## src/rtl/comparador_pkg.sv

```systemverilog
// -----------------------------------------------------------------------------
// comparador_pkg
//   Shared types for the constant-compare sequence detector.
//   cmp_mode_t : compare operator selected by cfg_mode (unsigned in_data vs const)
//   state_t    : detector FSM state
// -----------------------------------------------------------------------------
package comparador_pkg;

    typedef enum logic [1:0] {
        MODE_EQ = 2'b00,
        MODE_NE = 2'b01,
        MODE_GT = 2'b10,
        MODE_LT = 2'b11
    } cmp_mode_t;

    typedef enum logic [1:0] {
        ST_IDLE   = 2'b00,
        ST_ARMED  = 2'b01,
        ST_COUNT  = 2'b10,
        ST_DETECT = 2'b11
    } state_t;

endpackage

```

## src/rtl/comparador_core.sv

```systemverilog
// -----------------------------------------------------------------------------
// comparador_core
//   Purely combinational compare of one sample against the stored constant.
//   Ports:
//     data  in  WIDTH  sample operand
//     cst   in  WIDTH  comparison constant
//     mode  in  2      compare operator (cmp_mode_t)
//     mask  in  WIDTH  bit-select mask, 1 = bit compared (CMP_MASK_EN only)
//     hit   out 1      compare result
//   Build option: CMP_MASK_EN adds the mask port; both operands are masked
//   before every operator, so an all-zero mask makes EQ always hit.
// -----------------------------------------------------------------------------
module comparador_core
    import comparador_pkg::*;
#(
    parameter int WIDTH = 4
) (
    input  logic [WIDTH-1:0] data,
    input  logic [WIDTH-1:0] cst,
    input  cmp_mode_t        mode,
`ifdef CMP_MASK_EN
    input  logic [WIDTH-1:0] mask,
`endif
    output logic             hit
);

    logic [WIDTH-1:0] a;
    logic [WIDTH-1:0] b;

`ifdef CMP_MASK_EN
    assign a = data & mask;
    assign b = cst  & mask;
`else
    assign a = data;
    assign b = cst;
`endif

    always_comb begin
        hit = 1'b0;
        case (mode)
            MODE_EQ: hit = (a == b);
            MODE_NE: hit = (a != b);
            MODE_GT: hit = (a >  b);
            MODE_LT: hit = (a <  b);
            default: hit = 1'b0;
        endcase
    end

endmodule

```

## src/rtl/comparador_const_seq.sv

```systemverilog
// -----------------------------------------------------------------------------
// comparador_const_seq
//   Compares each valid sample against a configured constant and, once armed,
//   detects HITS consecutive qualifying samples.
//   Ports:
//     clk, rst           clock, synchronous active-high reset
//     cfg_load           capture cfg_const/cfg_mode (IDLE only)
//     cfg_const [W]      comparison constant
//     cfg_mode  [2]      00 EQ, 01 NE, 10 GT, 11 LT
//     cfg_mask  [W]      compare mask, 1 = bit compared (CMP_MASK_EN only)
//     arm                start a detection run (IDLE only)
//     clr                abort run, back to IDLE (highest priority)
//     in_valid, in_data  sample stream
//     match, match_valid registered compare result, 1-cycle update pulse
//     run_cnt [CNT_W]    consecutive-hit count
//     detect             high while in DETECT
//     busy               high whenever not IDLE
//   Build option: CMP_MASK_EN enables the masked compare and its register.
// -----------------------------------------------------------------------------
module comparador_const_seq
    import comparador_pkg::*;
#(
    parameter  int WIDTH = 4,
    parameter  int HITS  = 3,
    localparam int CNT_W = $clog2(HITS+1)
) (
    input  logic             clk,
    input  logic             rst,
    input  logic             cfg_load,
    input  logic [WIDTH-1:0] cfg_const,
    input  logic [1:0]       cfg_mode,
`ifdef CMP_MASK_EN
    input  logic [WIDTH-1:0] cfg_mask,
`endif
    input  logic             arm,
    input  logic             clr,
    input  logic             in_valid,
    input  logic [WIDTH-1:0] in_data,
    output logic             match,
    output logic             match_valid,
    output logic [CNT_W-1:0] run_cnt,
    output logic             detect,
    output logic             busy
);

    localparam logic [CNT_W-1:0] HITS_C = CNT_W'(HITS);
    localparam logic [CNT_W-1:0] ONE_C  = CNT_W'(1);

    logic [WIDTH-1:0] cst_q;
    cmp_mode_t        mode_q;
    logic             hit;
    state_t           state, state_n;
    logic [CNT_W-1:0] cnt_n, cnt_inc;

    // Configuration: only writable while idle, and clr wins over a load.
    wire cfg_we = cfg_load && !clr && (state == ST_IDLE);

`ifdef CMP_MASK_EN
    logic [WIDTH-1:0] mask_q;

    always_ff @(posedge clk) begin
        if (rst)         mask_q <= '1;
        else if (cfg_we) mask_q <= cfg_mask;
    end
`endif

    always_ff @(posedge clk) begin
        if (rst) begin
            cst_q  <= '0;
            mode_q <= MODE_EQ;
        end else if (cfg_we) begin
            cst_q  <= cfg_const;
            mode_q <= cmp_mode_t'(cfg_mode);
        end
    end

    comparador_core #(.WIDTH(WIDTH)) u_core (
        .data (in_data),
        .cst  (cst_q),
        .mode (mode_q),
`ifdef CMP_MASK_EN
        .mask (mask_q),
`endif
        .hit  (hit)
    );

    // Match path runs in every state and is independent of clr.
    always_ff @(posedge clk) begin
        if (rst) begin
            match       <= 1'b0;
            match_valid <= 1'b0;
        end else begin
            match_valid <= in_valid;
            if (in_valid) match <= hit;
        end
    end

    always_comb begin
        state_n = state;
        cnt_n   = run_cnt;
        cnt_inc = run_cnt + ONE_C;
        if (clr) begin
            state_n = ST_IDLE;
            cnt_n   = '0;
        end else begin
            case (state)
                ST_IDLE: begin
                    if (arm) begin
                        state_n = ST_ARMED;
                        cnt_n   = '0;
                    end
                end
                ST_ARMED: begin
                    if (in_valid && hit) begin
                        cnt_n   = ONE_C;
                        state_n = (HITS == 1) ? ST_DETECT : ST_COUNT;
                    end
                end
                ST_COUNT: begin
                    if (in_valid) begin
                        if (hit) begin
                            cnt_n   = cnt_inc;
                            state_n = (cnt_inc == HITS_C) ? ST_DETECT : ST_COUNT;
                        end else begin
                            cnt_n   = '0;
                            state_n = ST_ARMED;
                        end
                    end
                end
                ST_DETECT: cnt_n = HITS_C;
                default: begin
                    state_n = ST_IDLE;
                    cnt_n   = '0;
                end
            endcase
        end
    end

    always_ff @(posedge clk) begin
        if (rst) begin
            state   <= ST_IDLE;
            run_cnt <= '0;
        end else begin
            state   <= state_n;
            run_cnt <= cnt_n;
        end
    end

    // Both decode a register, so detect lines up with the match_valid of the
    // HITS-th qualifying sample.
    assign detect = (state == ST_DETECT);
    assign busy   = (state != ST_IDLE);

endmodule

```

## config.mk

```make
export PLATFORM = ihp-sg13g2
export DESIGN_NAME = comparador_const_seq
export DESIGN_NICKNAME = d
export VERILOG_FILES = /design/src/rtl/comparador_pkg.sv /design/src/rtl/comparador_core.sv /design/src/rtl/comparador_const_seq.sv
export SDC_FILE = /design/constraint.sdc
export NUM_CORES = 1
export LEC_CHECK = 0
export BUFFER_PORTS_ARGS = -buffer_cell sg13g2_buf_1
export CORE_AREA = 35 35 103 106
export CTS_CLUSTER_DIAMETER = 100
export DETAILED_ROUTE_END_ITERATION = 16
export DIE_AREA = 0 0 138 141
export PLACE_DENSITY_LB_ADDON = 0.15
export SYNTH_ARGS = -nofsm -noshare
export SYNTH_HDL_FRONTEND = slang
export SYNTH_HIERARCHICAL = 1
export SYNTH_SLANG_ARGS = --single-unit
```

## constraint.sdc

```tcl
create_clock -name clk -period 1.8 [get_ports clk]
set_input_delay 0.36 -clock clk [delete_from_list [all_inputs] [get_ports clk]]
set_output_delay 0.36 -clock clk [all_outputs]
set_load 0.01 [all_outputs]
```

## ihp-sg13g2_excerpts/config.mk

```make
# Excerpt of ihp-sg13g2/config.mk
# The design's config.mk overrides what is set with ?=.
export DONT_USE_CELLS += \
sg13g2_lgcp_1 \
sg13g2_sighold \
sg13g2_slgcp_1 \
sg13g2_dfrbp_2
export IO_PLACER_V ?= Metal2
export IO_PLACER_H ?= Metal3
export MIN_ROUTING_LAYER    ?= Metal2
export MAX_ROUTING_LAYER    ?= Metal5
```

## ihp-sg13g2_excerpts/tech.lef

```lef
# Excerpt of ihp-sg13g2/lef/sg13g2_tech.lef
LAYER Metal1
  TYPE ROUTING ;
  DIRECTION HORIZONTAL ;
  PITCH 0.42 ;
  WIDTH 0.16 ;
END Metal1
LAYER Metal2
  TYPE ROUTING ;
  DIRECTION VERTICAL ;
  PITCH 0.48 ;
  WIDTH 0.20 ;
END Metal2
LAYER Metal3
  TYPE ROUTING ;
  DIRECTION HORIZONTAL ;
  PITCH 0.42 ;
  WIDTH 0.20 ;
END Metal3
LAYER Metal4
  TYPE ROUTING ;
  DIRECTION VERTICAL ;
  PITCH 0.48 ;
  WIDTH 0.20 ;
END Metal4
LAYER Metal5
  TYPE ROUTING ;
  DIRECTION HORIZONTAL ;
  PITCH 0.42 ;
  WIDTH 0.20 ;
END Metal5
# Excerpt of ihp-sg13g2/lef/sg13g2_stdcell.lef
SITE CoreSite
  CLASS CORE ;
  SIZE 0.48 BY 3.78 ;
END CoreSite
```

## ihp-sg13g2_excerpts/setRC.tcl

```tcl
# Excerpt of ihp-sg13g2/setRC.tcl
# Resistance in kohm and capacitance in pF, per um of wire. Final timing uses extracted values instead.
set_layer_rc -layer Metal2 -resistance 2.53519E-03 -capacitance 1.69121E-04
set_layer_rc -layer Metal3 -resistance 1.54329E-03 -capacitance 1.82832E-04
set_layer_rc -layer Metal4 -resistance 6.31424E-04 -capacitance 1.66454E-04
set_layer_rc -layer Metal5 -resistance 6.84051E-04 -capacitance 8.57431E-05
set_wire_rc -signal -resistance 2.07259E-03 -capacitance 1.73072E-04
set_wire_rc -clock -resistance 2.48603E-03 -capacitance 1.44812E-04
```

## ihp-sg13g2_excerpts/cells.lib

```liberty
/* Parts of the Liberty data used for synthesis and timing (excerpt, values as in the source).
   Cells: for some kinds of gate, the type with the most instances after synthesis (run 1). Some
   cells of the worst setup path after synthesis (run 1) are included. Some of that path's arcs have
   their delay table, with only the index points near the path's slews and loads. Of an arc's
   conditions, only those that set its delay on the path are kept. Everything else is left out. */
/* ihp-sg13g2/lib/sg13g2_stdcell_typ_1p20V_25C.lib */
library (sg13g2_stdcell_typ_1p20V_25C) {
  delay_model : table_lookup;
  capacitive_load_unit (1,pf);
  leakage_power_unit : "1pW";
  time_unit : "1ns";
  voltage_unit : "1V";
  nom_temperature : 25;
  nom_voltage : 1.2;
  operating_conditions (sg13g2_stdcell_typ_1p20V_25C) {
    process : 1;
    temperature : 25;
    voltage : 1.2;
  }
  lu_table_template (TIMING_DELAY_7x7ds1) {
    variable_1 : input_net_transition;
    variable_2 : total_output_net_capacitance;
  }
  cell (sg13g2_a21o_1) {
    area : 12.7008;
    pin (X) {
      direction : "output";
      function : "((A1*A2)+B1)";
      timing () {
        related_pin : "A1";
        timing_sense : positive_unate;
        timing_type : combinational;
        when : "!B1";
        cell_rise (TIMING_DELAY_7x7ds1) {
          index_1 ("0.0966, 0.174, 0.3294");
          index_2 ("0.001, 0.0234, 0.039");
          values ( \
            "0.116643, 0.187459, 0.231451", \
            "0.142067, 0.214006, 0.258032", \
            "0.179515, 0.252822, 0.297045" \
          );
        }
      }
    }
    pin (A1) {
      direction : "input";
      capacitance : 0.00271758;
      rise_capacitance : 0.00270998;
      fall_capacitance : 0.00272519;
    }
    pin (A2) {
      direction : "input";
      capacitance : 0.00280734;
      rise_capacitance : 0.00285139;
      fall_capacitance : 0.00276328;
    }
    pin (B1) {
      direction : "input";
      capacitance : 0.00263163;
      rise_capacitance : 0.00269596;
      fall_capacitance : 0.00256731;
    }
  }
  cell (sg13g2_a221oi_1) {
    area : 14.5152;
    pin (Y) {
      direction : "output";
      function : "!((A1*A2)+(B1*B2)+C1)";
      timing () {
        related_pin : "A2";
        timing_sense : negative_unate;
        timing_type : combinational;
        when : "(A1 * B1 * !B2 * !C1)";
        cell_rise (TIMING_DELAY_7x7ds1) {
          index_1 ("0.0186, 0.0966");
          index_2 ("0.001, 0.0234");
          values ( \
            "0.118621, 0.318279", \
            "0.148888, 0.349803" \
          );
        }
      }
    }
    pin (A1) {
      direction : "input";
      capacitance : 0.00296655;
      rise_capacitance : 0.00294125;
      fall_capacitance : 0.00299185;
    }
    pin (A2) {
      direction : "input";
      capacitance : 0.00300247;
      rise_capacitance : 0.00305076;
      fall_capacitance : 0.00295419;
    }
    pin (B1) {
      direction : "input";
      capacitance : 0.00292453;
      rise_capacitance : 0.00291621;
      fall_capacitance : 0.00293285;
    }
    pin (B2) {
      direction : "input";
      capacitance : 0.00302059;
      rise_capacitance : 0.00308525;
      fall_capacitance : 0.00295594;
    }
    pin (C1) {
      direction : "input";
      capacitance : 0.0028559;
      rise_capacitance : 0.00293337;
      fall_capacitance : 0.00277843;
    }
  }
  cell (sg13g2_dfrbpq_1) {
    area : 48.9888;
    cell_leakage_power : 510.516;
    pin (Q) {
      direction : "output";
      function : "IQ";
    }
    pin (CLK) {
      direction : "input";
      capacitance : 0.00276968;
      rise_capacitance : 0.00296935;
      fall_capacitance : 0.00253673;
    }
    pin (D) {
      direction : "input";
      capacitance : 0.00141962;
      rise_capacitance : 0.00140953;
      fall_capacitance : 0.00142972;
    }
    pin (RESET_B) {
      direction : "input";
      capacitance : 0.00508666;
      rise_capacitance : 0.00509659;
      fall_capacitance : 0.00507838;
    }
    ff (IQ,IQN) {
      clear : "RESET_B'";
      clocked_on : "CLK";
      next_state : "D";
    }
  }
  cell (sg13g2_mux2_1) {
    area : 18.144;
    cell_leakage_power : 246.339;
    pin (X) {
      direction : "output";
      function : "(!S*A0)+(S*A1)";
    }
    pin (A0) {
      direction : "input";
      capacitance : 0.00278055;
      rise_capacitance : 0.00282301;
      fall_capacitance : 0.00273808;
    }
    pin (A1) {
      direction : "input";
      capacitance : 0.00288461;
      rise_capacitance : 0.0029269;
      fall_capacitance : 0.00284232;
    }
    pin (S) {
      direction : "input";
      capacitance : 0.00505031;
      rise_capacitance : 0.00509659;
      fall_capacitance : 0.00500403;
    }
  }
  cell (sg13g2_nand3b_1) {
    area : 12.7008;
    pin (Y) {
      direction : "output";
      function : "!(!A_N*B*C)";
      timing () {
        related_pin : "A_N";
        timing_sense : positive_unate;
        timing_type : combinational;
        cell_fall (TIMING_DELAY_7x7ds1) {
          index_1 ("0.0186, 0.0966, 0.174");
          index_2 ("0.001, 0.0234");
          values ( \
            "0.0761481, 0.214057", \
            "0.107709, 0.245637", \
            "0.127132, 0.265134" \
          );
        }
      }
    }
    pin (A_N) {
      direction : "input";
      capacitance : 0.00222256;
      rise_capacitance : 0.00225252;
      fall_capacitance : 0.00219259;
    }
    pin (B) {
      direction : "input";
      capacitance : 0.00297309;
      rise_capacitance : 0.00307879;
      fall_capacitance : 0.00286738;
    }
    pin (C) {
      direction : "input";
      capacitance : 0.00298984;
      rise_capacitance : 0.00311115;
      fall_capacitance : 0.00286853;
    }
  }
  cell (sg13g2_nor2b_1) {
    area : 9.072;
    cell_leakage_power : 130.258;
    pin (Y) {
      direction : "output";
      function : "!(A+!B_N)";
    }
    pin (A) {
      direction : "input";
      capacitance : 0.00292348;
      rise_capacitance : 0.00299738;
      fall_capacitance : 0.00284958;
    }
    pin (B_N) {
      direction : "input";
      capacitance : 0.00226593;
      rise_capacitance : 0.00229613;
      fall_capacitance : 0.00223574;
    }
  }
  cell (sg13g2_nor4_2) {
    area : 21.7728;
    pin (Y) {
      direction : "output";
      function : "!(A+B+C+D)";
      timing () {
        related_pin : "B";
        timing_sense : negative_unate;
        timing_type : combinational;
        cell_rise (TIMING_DELAY_7x7ds1) {
          index_1 ("0.0186, 0.0966, 0.174");
          index_2 ("0.001, 0.0468");
          values ( \
            "0.106402, 0.381209", \
            "0.131772, 0.407908", \
            "0.148284, 0.429142" \
          );
        }
      }
    }
    pin (A) {
      direction : "input";
      capacitance : 0.00575888;
      rise_capacitance : 0.00569235;
      fall_capacitance : 0.0058254;
    }
    pin (B) {
      direction : "input";
      capacitance : 0.00571716;
      rise_capacitance : 0.00569981;
      fall_capacitance : 0.0057345;
    }
    pin (C) {
      direction : "input";
      capacitance : 0.00567206;
      rise_capacitance : 0.00570015;
      fall_capacitance : 0.00564397;
    }
    pin (D) {
      direction : "input";
      capacitance : 0.00553397;
      rise_capacitance : 0.00571868;
      fall_capacitance : 0.00534926;
    }
  }
  cell (sg13g2_o21ai_1) {
    area : 9.072;
    cell_leakage_power : 126.64;
    pin (Y) {
      direction : "output";
      function : "!((A1+A2)*B1)";
    }
    pin (A1) {
      direction : "input";
      capacitance : 0.00337155;
      rise_capacitance : 0.00346418;
      fall_capacitance : 0.00327892;
    }
    pin (A2) {
      direction : "input";
      capacitance : 0.0033406;
      rise_capacitance : 0.00352754;
      fall_capacitance : 0.00315366;
    }
    pin (B1) {
      direction : "input";
      capacitance : 0.00320963;
      rise_capacitance : 0.00329962;
      fall_capacitance : 0.00311964;
    }
  }
}
```

# Word-level counts from Yosys, hierarchy flattened
# Cells that the tools add are included.
# word_totals
reg_bits	12
input_bits	16
# classes
n_addsub	1
magnitude_cmp	2
eq_ne	12
n_mux	12
reduce_logical	11
# op_table
cell	count
two-way mux 2 bit	8
equality test 2 bit (second input constant)	5
one-hot mux 2 bit (4 select lines)	1
!= test 2 bit (second input constant)	3
one-hot mux 2 bit (3 select lines)	1
equality test 2 x 1 -> 1 bit (second input constant)	2
equality test 4 bit	1
greater-than comparator 4 bit	1
zero test 2 bit	2
less-than comparator 4 bit	1
!= test 4 bit	1
one-hot mux 1 bit (4 select lines)	1
AND reduction 4 bit	1
logical AND 1 bit	3
AND reduction 3 bit	1
nonzero test 3 bit	1
adder 2 x 1 -> 2 bit (second input constant)	1
nonzero test 2 bit	1
OR reduction 2 bit	1
zero test 1 bit	1
two-way mux 1 bit	1

# Depth between registers and ports, before layout
# Gate-level depths: netlist (run 1).
# depth
word_depth	6
ltp_mapped	9
depth_no_buf	9

# Cells and area by module
# The synthesis (run 1) kept the hierarchy.
# by_module_without_submodules
module	n_inst	cells_each	area_each_um2	seq_area_each_um2
comparador_const_seq	1	58	1075.9	587.9
comparador_core	1	23	237.7	0.0

# Worst setup path before layout (run 1)
# No wires, ideal clock.
# synth_timing
path_type	input to register
start	input in_data[2]
end	register run_cnt[1]
arrival_time_ns	1.496
setup_slack_ns	0.180
path_stages	9
path_buffers	0
cell_sequence	nor2b_1 > nand3b_1 > nor4_2 > nor2_1 > a221oi_1 > a21o_1 > a221oi_1 > nand3b_1 > a21oi_1
# synth_via
elab_chain_len	5
# synth_lines
element	line_no	source
start: declaration	comparador_const_seq.sv:38	input logic [WIDTH-1:0] in_data,
less-than comparator 4 bit, or another cell as far along	comparador_core.sv:44	MODE_LT: hit = (a < b);
one-hot mux 1 bit (4 select lines) *	comparador_core.sv:40	case (mode)
net hit	comparador_const_seq.sv:51	logic hit;
two-way mux 2 bit / logical AND 1 bit (equally long branches)	comparador_const_seq.sv:121, comparador_const_seq.sv:114	
two-way mux 2 bit / != test 2 bit (equally long branches)	-	
one-hot mux 2 bit (4 select lines) / AND reduction 3 bit (equally long branches)	-	
end signal: assignment	comparador_const_seq.sv:145	run_cnt <= cnt_n;
end: declaration	comparador_const_seq.sv:41	output logic [CNT_W-1:0] run_cnt,
# Mark *: on every way through the listed nets, which the timed path passes. The rest lies on a longest branch. The select of a mux whose other input is x is not followed.
# A chain may end at the register's enable or synchronous reset.

# Worst setup path after layout (run 1)
# layout_timing
start	input in_data[3]
end	register run_cnt[1]
# The elaborated chain is that of the path after synthesis.

# The excerpt's cells in the synthesized netlist (run 1)
# synth_cells_by_type
cell	count	total_area_um2
nor2b_1	16	145.2
dfrbpq_1	12	587.9
o21ai_1	7	63.5
mux2_1	6	108.9
a21o_1	3	38.1
a221oi_1	2	29.0
nand3b_1	2	25.4
nor4_2	1	21.8
types not in the excerpt (13)	32	293.9
all cells	81	1313.6

# Slew, load and delay along the worst setup path after synthesis (run 1)
# No wires, ideal clock.
# synth_path_start
path_type	input to register
port_arrival_ns	0.3600
# synth_path_arcs
cell	arc	edge_in_out	input_transition_ns	output_load_pF	arc_delay_ns	t_out_ns
nor2b_1	B_N -> Y	fall -> fall	0.0000	0.0079	0.0675	0.4275
nand3b_1	A_N -> Y	fall -> fall	0.0378	0.0114	0.1479	0.5754
nor4_2	B -> Y	fall -> rise	0.1209	0.0030	0.1490	0.7244
nor2_1	B -> Y	rise -> fall	0.0934	0.0030	0.0489	0.7734
a221oi_1	A2 -> Y	fall -> rise	0.0314	0.0144	0.2428	1.0161
a21o_1	A1 -> X	rise -> rise	0.2465	0.0062	0.1762	1.1924
a221oi_1	A2 -> Y	rise -> fall	0.0460	0.0104	0.1093	1.3016
nand3b_1	A_N -> Y	fall -> fall	0.1068	0.0030	0.1226	1.4243
a21oi_1	A2 -> Y	fall -> rise	0.0589	0.0014	0.0719	1.4962
# synth_path_end
arrival_time_ns	1.4962
required_time_ns	1.6762
setup_slack_ns	0.1800

==> results of run 1 <==
-- per-stage QoR --
stage	total power (W)	hold slack, ns	util	instance area [sq um]	setup WS [ns]
after CTS	0.000535	0.321	0.346	1590	0.187
after global routing	0.000553	0.345	0.346	1590	0.0780
final	0.000529	0.314	0.346	1590	0.195
after floorplan	0.000429	0.300	-	1390	0.180
after detailed placement	0.000452	0.302	0.340	1570	0.00496
after global placement	0.000451	0.299	0.340	1570	0.0679
-- sequential cells by signal, summed over array words and instances (netlist names) --
register and flops:
mode_q 2, run_cnt 2, cst_q 4, match 1
state 2, match_valid 1
-- per-layer routing --
| metal | GRT usage | vias to the layer above |
|---|---|---|
| Metal3 | 0.0290 | 2 |
| Metal2 | 0.0545 | 241 |
| Metal4 | 0 | 0 |
| Metal1 | - | 355 |
| Metal5 | 0 | - |
-- cells in the mapped netlist (3+ instances only) --
cell	number	share of area
a21o_1	3	0.029
xor2_1	3	0.033
mux2_1	6	0.083
o21ai_1	7	0.048
nand2_1	6	0.033
a21oi_1	5	0.035
nor2b_1	16	0.11
dfrbpq_1	12	0.45
nor2_1	5	0.028
nand2b_1	3	0.021
-- final cells by class --
| type | count | area share |
|---|---|---|
| clock buffers | 3 | 0.0171 |
| inverters | 1 | 0.00341 |
| multi-input cells | 67 | 0.447 |
| flip-flops and latches | 12 | 0.369 |
| tie cells | 12 | 0.0546 |
| repair buffers | 24 | 0.109 |
-- critical path: stages --
cell,delay (ns)
buf_1,0.08
xnor2_1,0.10
nand3b_1,0.17
nor4_2,0.16
nor2_1,0.05
a221oi_1,0.20
a21o_1,0.17
a221oi_1,0.13
nand3b_1,0.14
a21oi_1,0.09
-- cell usage in the layout, fill, tap and decap left out, drive strengths merged --
cell / instances
buf: 27
nor2b: 16
dfrbpq: 12
tiehi: 12
o21ai: 7
nand2: 6
mux2: 6
a21oi: 5
nor2: 5
nand2b: 4
a21o: 3
xor2: 3
or2: 2
and2: 2
a221oi: 2
nand3b: 2
inv: 1
a22oi: 1
nor3: 1
xnor2: 1
nor4: 1
-- power by group through the flow --
stage	Combinational, W	Sequential, W	Clock (W)
after floorplan	0.0000457	0.000383	0
after global placement	0.0000671	0.000384	0
after detailed placement	0.0000681	0.000384	0
after CTS	0.0000683	0.000376	0.0000900
after global routing	0.0000762	0.000377	0.000100
final	0.0000679	0.000377	0.0000846
-- worst max path at each step --
| stage | startpoint | to | slack [ns] |
|---|---|---|---|
| final | in_data[3] | run_cnt[1]$_SDFFE_PP0P_ | 0.19 |
| after global routing | in_data[3] | run_cnt[1]$_SDFFE_PP0P_ | 0.08 |
| after CTS | in_data[3] | run_cnt[1]$_SDFFE_PP0P_ | 0.19 |
| after detailed placement | in_data[3] | run_cnt[1]$_SDFFE_PP0P_ | 0.005 |
| after floorplan | in_data[2] | run_cnt[1]$_SDFFE_PP0P_ | 0.18 |
| after global placement | in_data[3] | run_cnt[1]$_SDFFE_PP0P_ | 0.07 |
-- kinds of logic after synthesis --
kind of cell	Yosys count	synth area share
xor gates and xnor gates	4	0.0442
and+or+nand+nor	39	0.273
other	1	0.00553
muxes	6	0.0829
DFF	12	0.448
AOI/OAI and AO/OA	18	0.142
buffers and inverters	1	0.00414
==> flow_summary.json, run 1 <==
{
  "p_sw_frac": 0.168,
  "hold_end": "match$_SDFFE_PP0P_",
  "final_layout_size_suffix_gt1_frac": 0.0420,
  "reg2reg_slack_ns": 0.24,
  "grt_pass1_wl_microns": 4280,
  "row_count": 18,
  "vias": 598,
  "hold_start": "match$_SDFFE_PP0P_",
  "routedWlPerCell_microns": 22.7,
  "required_ns": 1.84,
  "cts_tree": "done",
  "yosysWarnings": 4,
  "leakage_nw": 188,
  "synth_ff_type": "dfrbpq_1",
  "crit_arrival_ns": 1.65,
  "htree_num_levels": 1,
  "layout.nets": 137,
  "power_frac_comb": 0.128,
  "diodes": 0,
  "final-seq-area_sq_um": 588,
  "cts-buffers-inserted": 3,
  "die-width_microns": 138,
  "yosysSeqAreaShare": 0.448,
  "core_area_sq_mm": 0.00460,
  "pwr-share-seq": 0.712,
  "wl_metal3_microns": 1010,
  "end_kind": "flop",
  "grt_pass1_vias": 672,
  "routed_wl_microns": 2700,
  "fillCellCount": 330,
  "hp-class": "reg -> reg",
  "drt_iter0_drc": 14,
  "dpl.hpwl_microns": 2360,
  "dr.pass1.iters": 4,
  "multi_input_area_sq_um": 713,
  "synth-seq-cells": 12,
  "root_buffer": "buf_2",
  "insertion_delay_ns": 0.16,
  "die-area_sq_mm": 0.0195,
  "dr_wl_metal4_microns": 7,
  "drc": 0,
  "gp_congestion": 0.481,
  "hold_viol": 0,
  "track_usage": 0.0201,
  "clock-sinks": 12,
  "syn2layout_area_growth_pct": 21.4,
  "setup_viol": 0,
  "timing.rr.start": "cst_q[3]$_SDFFE_PP0P_",
  "pwr-share-clk": 0.160,
  "cap_violations": 0,
  "syn_inst": 81,
  "rsz0062_at_grt": "false",
  "maxSlewViolCount": 0,
  "syn_area_per_cell_sq_um": 16.2,
  "drv_fanout": 0,
  "crit-reg2reg-capture": "run_cnt[1]$_SDFFE_PP0P_",
  "whs_path_depth": 2,
  "final_antenna_net_count": 0,
  "ir_drop_v": 0.00161,
  "grt_max_degree": 9,
  "gr-total-overflow": 0,
  "worst_pin_slew_ns": 0.246,
  "r2r_cells": 9,
  "status": "finished, final reports clean",
  "period_needed_ns": 1.61,
  "slew_headroom": 0.902,
  "switchingPower_w": 0.0000889,
  "clk_pin_slew_worst_paths_ns": 0.07,
  "yosysUniqueCellTypes": 21,
  "start_util": 0.285,
  "nWellTaps": 0,
  "netlist_area_sq_mm": 0.00131,
  "cts.path.max_buffers": 2,
  "hold_buffers": 0,
  "highest_layer": "Metal4",
  "skew_ns": 0.00337,
  "fin_cells": 119,
  "vias_per_cell": 5.03,
  "fmax_mhz": 623,
  "drt-metal2-wl_microns": 1690,
  "dp.cells": 116,
  "tns_ns": 0,
  "cts-resized-gates": 0,
  "worstSetupStartpointType": "input port",
  "io_buffers": 21,
  "die_h_microns": 141,
  "critPathKind": "in -> reg",
  "power.density_mw_per_mm2": 332,
  "antenna_found_initial": 0,
  "min_period_over_period": 0.892,
  "post-cts-setup-buffer-count": 0,
  "worstPathMaxFanout": 4,
  "intPower_w": 0.000440,
  "ioPinCount": 22
}
No activity file was read; power rests on OpenSTA's default activity.
==> inputs of run 2 (changes only) <==
--- a/config.mk
+++ b/config.mk
@@ -5,11 +5,11 @@
 export SDC_FILE = /design/constraint.sdc
 export NUM_CORES = 1
 export LEC_CHECK = 0
-export BUFFER_PORTS_ARGS = -buffer_cell sg13g2_buf_1
 export CORE_AREA = 35 35 103 106
 export CTS_CLUSTER_DIAMETER = 100
 export DETAILED_ROUTE_END_ITERATION = 16
 export DIE_AREA = 0 0 138 141
+export DONT_BUFFER_PORTS = 1
 export PLACE_DENSITY_LB_ADDON = 0.15
 export SYNTH_ARGS = -nofsm -noshare
 export SYNTH_HDL_FRONTEND = slang
==> run 2 against run 1 <==
Compared with the run above: critical path depth down 1; largest power group unchanged; cell area down 10%; clock skew is 0.0021 ns lower; count of clock-buffer cells in the layout unchanged; setup slack better by 0.087 ns; non-clock buffer count shrank 22; total power decreased by 2.2%.
==> flow_summary.json, run 2 (synthesis gave the netlist of run 1 again) <==
{
  "cts.path.max_buffers": 2,
  "tns_ns": 0,
  "largest-register": "cst_q",
  "routed_wl_microns": 2710,
  "grt_max_degree": 10,
  "r2r_cells": 9,
  "crit-reg2reg-capture": "run_cnt[0]$_SDFFE_PP0P_",
  "finalWorstSetupSlack_ns": 0.282,
  "mostFrequentLayoutCells": "16 x nor2b_1, 12 x dfrbpq_1, 12 x tiehi",
  "min_period_over_period": 0.843,
  "gr-total-overflow": 0,
  "cpMostUsedCell": "a221oi_1",
  "htree_num_levels": 1,
  "post-route-util": 0.312,
  "status": "finished, final reports clean",
  "grt_pass1_vias": 556,
  "io_buffers": 0,
  "drt_iter0_drc": 14,
  "dr.pass1.iters": 3,
  "drv_fanout": 0,
  "routedWlPerCell_microns": 27.9,
  "hp-class": "in -> reg",
  "cts-resized-gates": 0,
  "slew_headroom": 0.902,
  "fin_cells": 97,
  "syn2layout_area_growth_pct": 9.25,
  "cp_cell_sequence": "xnor2_1 -> nand3b_1 -> nor4_2 -> nor2_1 -> a221oi_1 -> a21o_1 -> a221oi_1 -> nor2b_1 -> nor3_1",
  "worstSetupStartpointType": "flop",
  "antenna_found_initial": 0,
  "skew_ns": 0.00131,
  "setup_viol": 0,
  "final_layout_size_suffix_gt1_frac": 0.0515,
  "crit_arrival_ns": 1.56,
  "worstPathMaxFanout": 4,
  "hold_buffers": 0,
  "largest_reg_flops": 4,
  "post-cts-setup-buffer-count": 0,
  "die_h_microns": 141,
  "cap_violations": 0,
  "insertion_delay_ns": 0.17,
  "ir_drop_v": 0.00142,
  "power.density_mw_per_mm2": 361,
  "die-area_sq_mm": 0.0195,
  "drc": 0,
  "wl_metal3_microns": 1070,
  "die-width_microns": 138,
  "dp.cells": 94,
  "vias": 540,
  "end_kind": "flop",
  "hold_start": "rst",
  "rsz0062_at_grt": "false",
  "hold_ws_ns": 0.236,
  "layout.nets": 115,
  "final_antenna_net_count": 0,
  "reg2reg_slack_ns": 0.28,
  "dpl.hpwl_microns": 2350,
  "diodes": 0,
  "track_usage": 0.0201,
  "cts-buffers-inserted": 3,
  "gp_congestion": 0.482,
  "hold_end": "cst_q[3]$_SDFFE_PP0P_",
  "start_util": 0.285,
  "critPathKind": "reg -> reg",
  "crit_path_max_incr_delay_ns": 0.22,
  "leakage_nw": 198,
  "hold_viol": 0,
  "maxSlewViolCount": 0,
  "vias_per_cell": 5.57,
  "whs_path_depth": 1,
  "period_needed_ns": 1.52,
  "grt_pass1_wl_microns": 4130,
  "worst_pin_slew_ns": 0.246,
  "fmax_mhz": 659,
  "clock-sinks": 12,
  "clk_pin_slew_worst_paths_ns": 0.07,
  "row_count": 18,
  "dr_wl_metal4_microns": 2,
  "slowest_stage": "dfrbpq_1",
  "final_common_cell": "nor2b_1",
  "core_area_sq_mm": 0.00460,
  "ioPinCount": 22,
  "required_ns": 1.84,
  "nWellTaps": 0,
  "drt-metal2-wl_microns": 1630,
  "dpl_worst_slack_ns": 0.129,
  "timing.rr.start": "cst_q[3]$_SDFFE_PP0P_",
  "cts_tree": "done",
  "root_buffer": "buf_2"
}
-- run 2: cell count changes in the layout (fill, tap and decap cells not counted) --
cell | previous run | this run
buf_1 | 24 | 2
-- run 2: layout make-up --
cell class | count | area, sq um
sequential | 12 | 588
inverter | 1 | 5.44
fill | 322 | 3170
clock buffer | 3 | 27.2
multi-input combinational | 67 | 713
tie | 12 | 87.1
timing repair buffer | 2 | 14.5
-- run 2: critical path, delay by kind of cell (launching register included) --
family                    cells  cell delay [ns]
xor gates and xnor gates      1             0.10
DFF                           1             0.22
AOI/OAI and AO/OA             3             0.47
and+or+nand+nor               5             0.59
-- run 2: how the worst max path moves through the flow --
stage          depth (start not counted)                 endpoint                  start  slack [ns]
2_1_floorplan                          9  run_cnt[1]$_SDFFE_PP0P_             in_data[2]        0.18
3_3_place_gp                           9  run_cnt[0]$_SDFFE_PP0P_             in_data[2]        0.17
3_5_place_dp                           9  run_cnt[0]$_SDFFE_PP0P_             in_data[2]        0.13
4_1_cts                                9  run_cnt[0]$_SDFFE_PP0P_  cst_q[3]$_SDFFE_PP0P_        0.25
5_1_grt                                9  run_cnt[0]$_SDFFE_PP0P_  cst_q[3]$_SDFFE_PP0P_        0.10
6_report                               9  run_cnt[0]$_SDFFE_PP0P_  cst_q[3]$_SDFFE_PP0P_        0.28
-- run 2: metrics by stage --
stage | total power, W | instance area, sq um
floorplan | 0.000429 | 1390
global placement | 0.000439 | 1410
detailed placement | 0.000439 | 1410
CTS | 0.000525 | 1440
global route | 0.000540 | 1440
finish | 0.000518 | 1440
-- run 2: layer usage --
| metal | part of all wire | GRT usage |
|---|---|---|
| Metal2 | 0.60 | 0.0529 |
| Metal3 | 0.40 | 0.0301 |
| Metal4 | 0.00074 | 0 |
| Metal5 | 0 | 0 |
-- run 2: where the power goes --
part / total, W / switching (W) / internal [W]
logic: 0.0000531 / 0.0000236 / 0.0000295
clock network: 0.0000862 / 0.0000526 / 0.0000334
registers: 0.000378 / 0.00000753 / 0.000371
total: 0.000518 / 0.0000837 / 0.000434
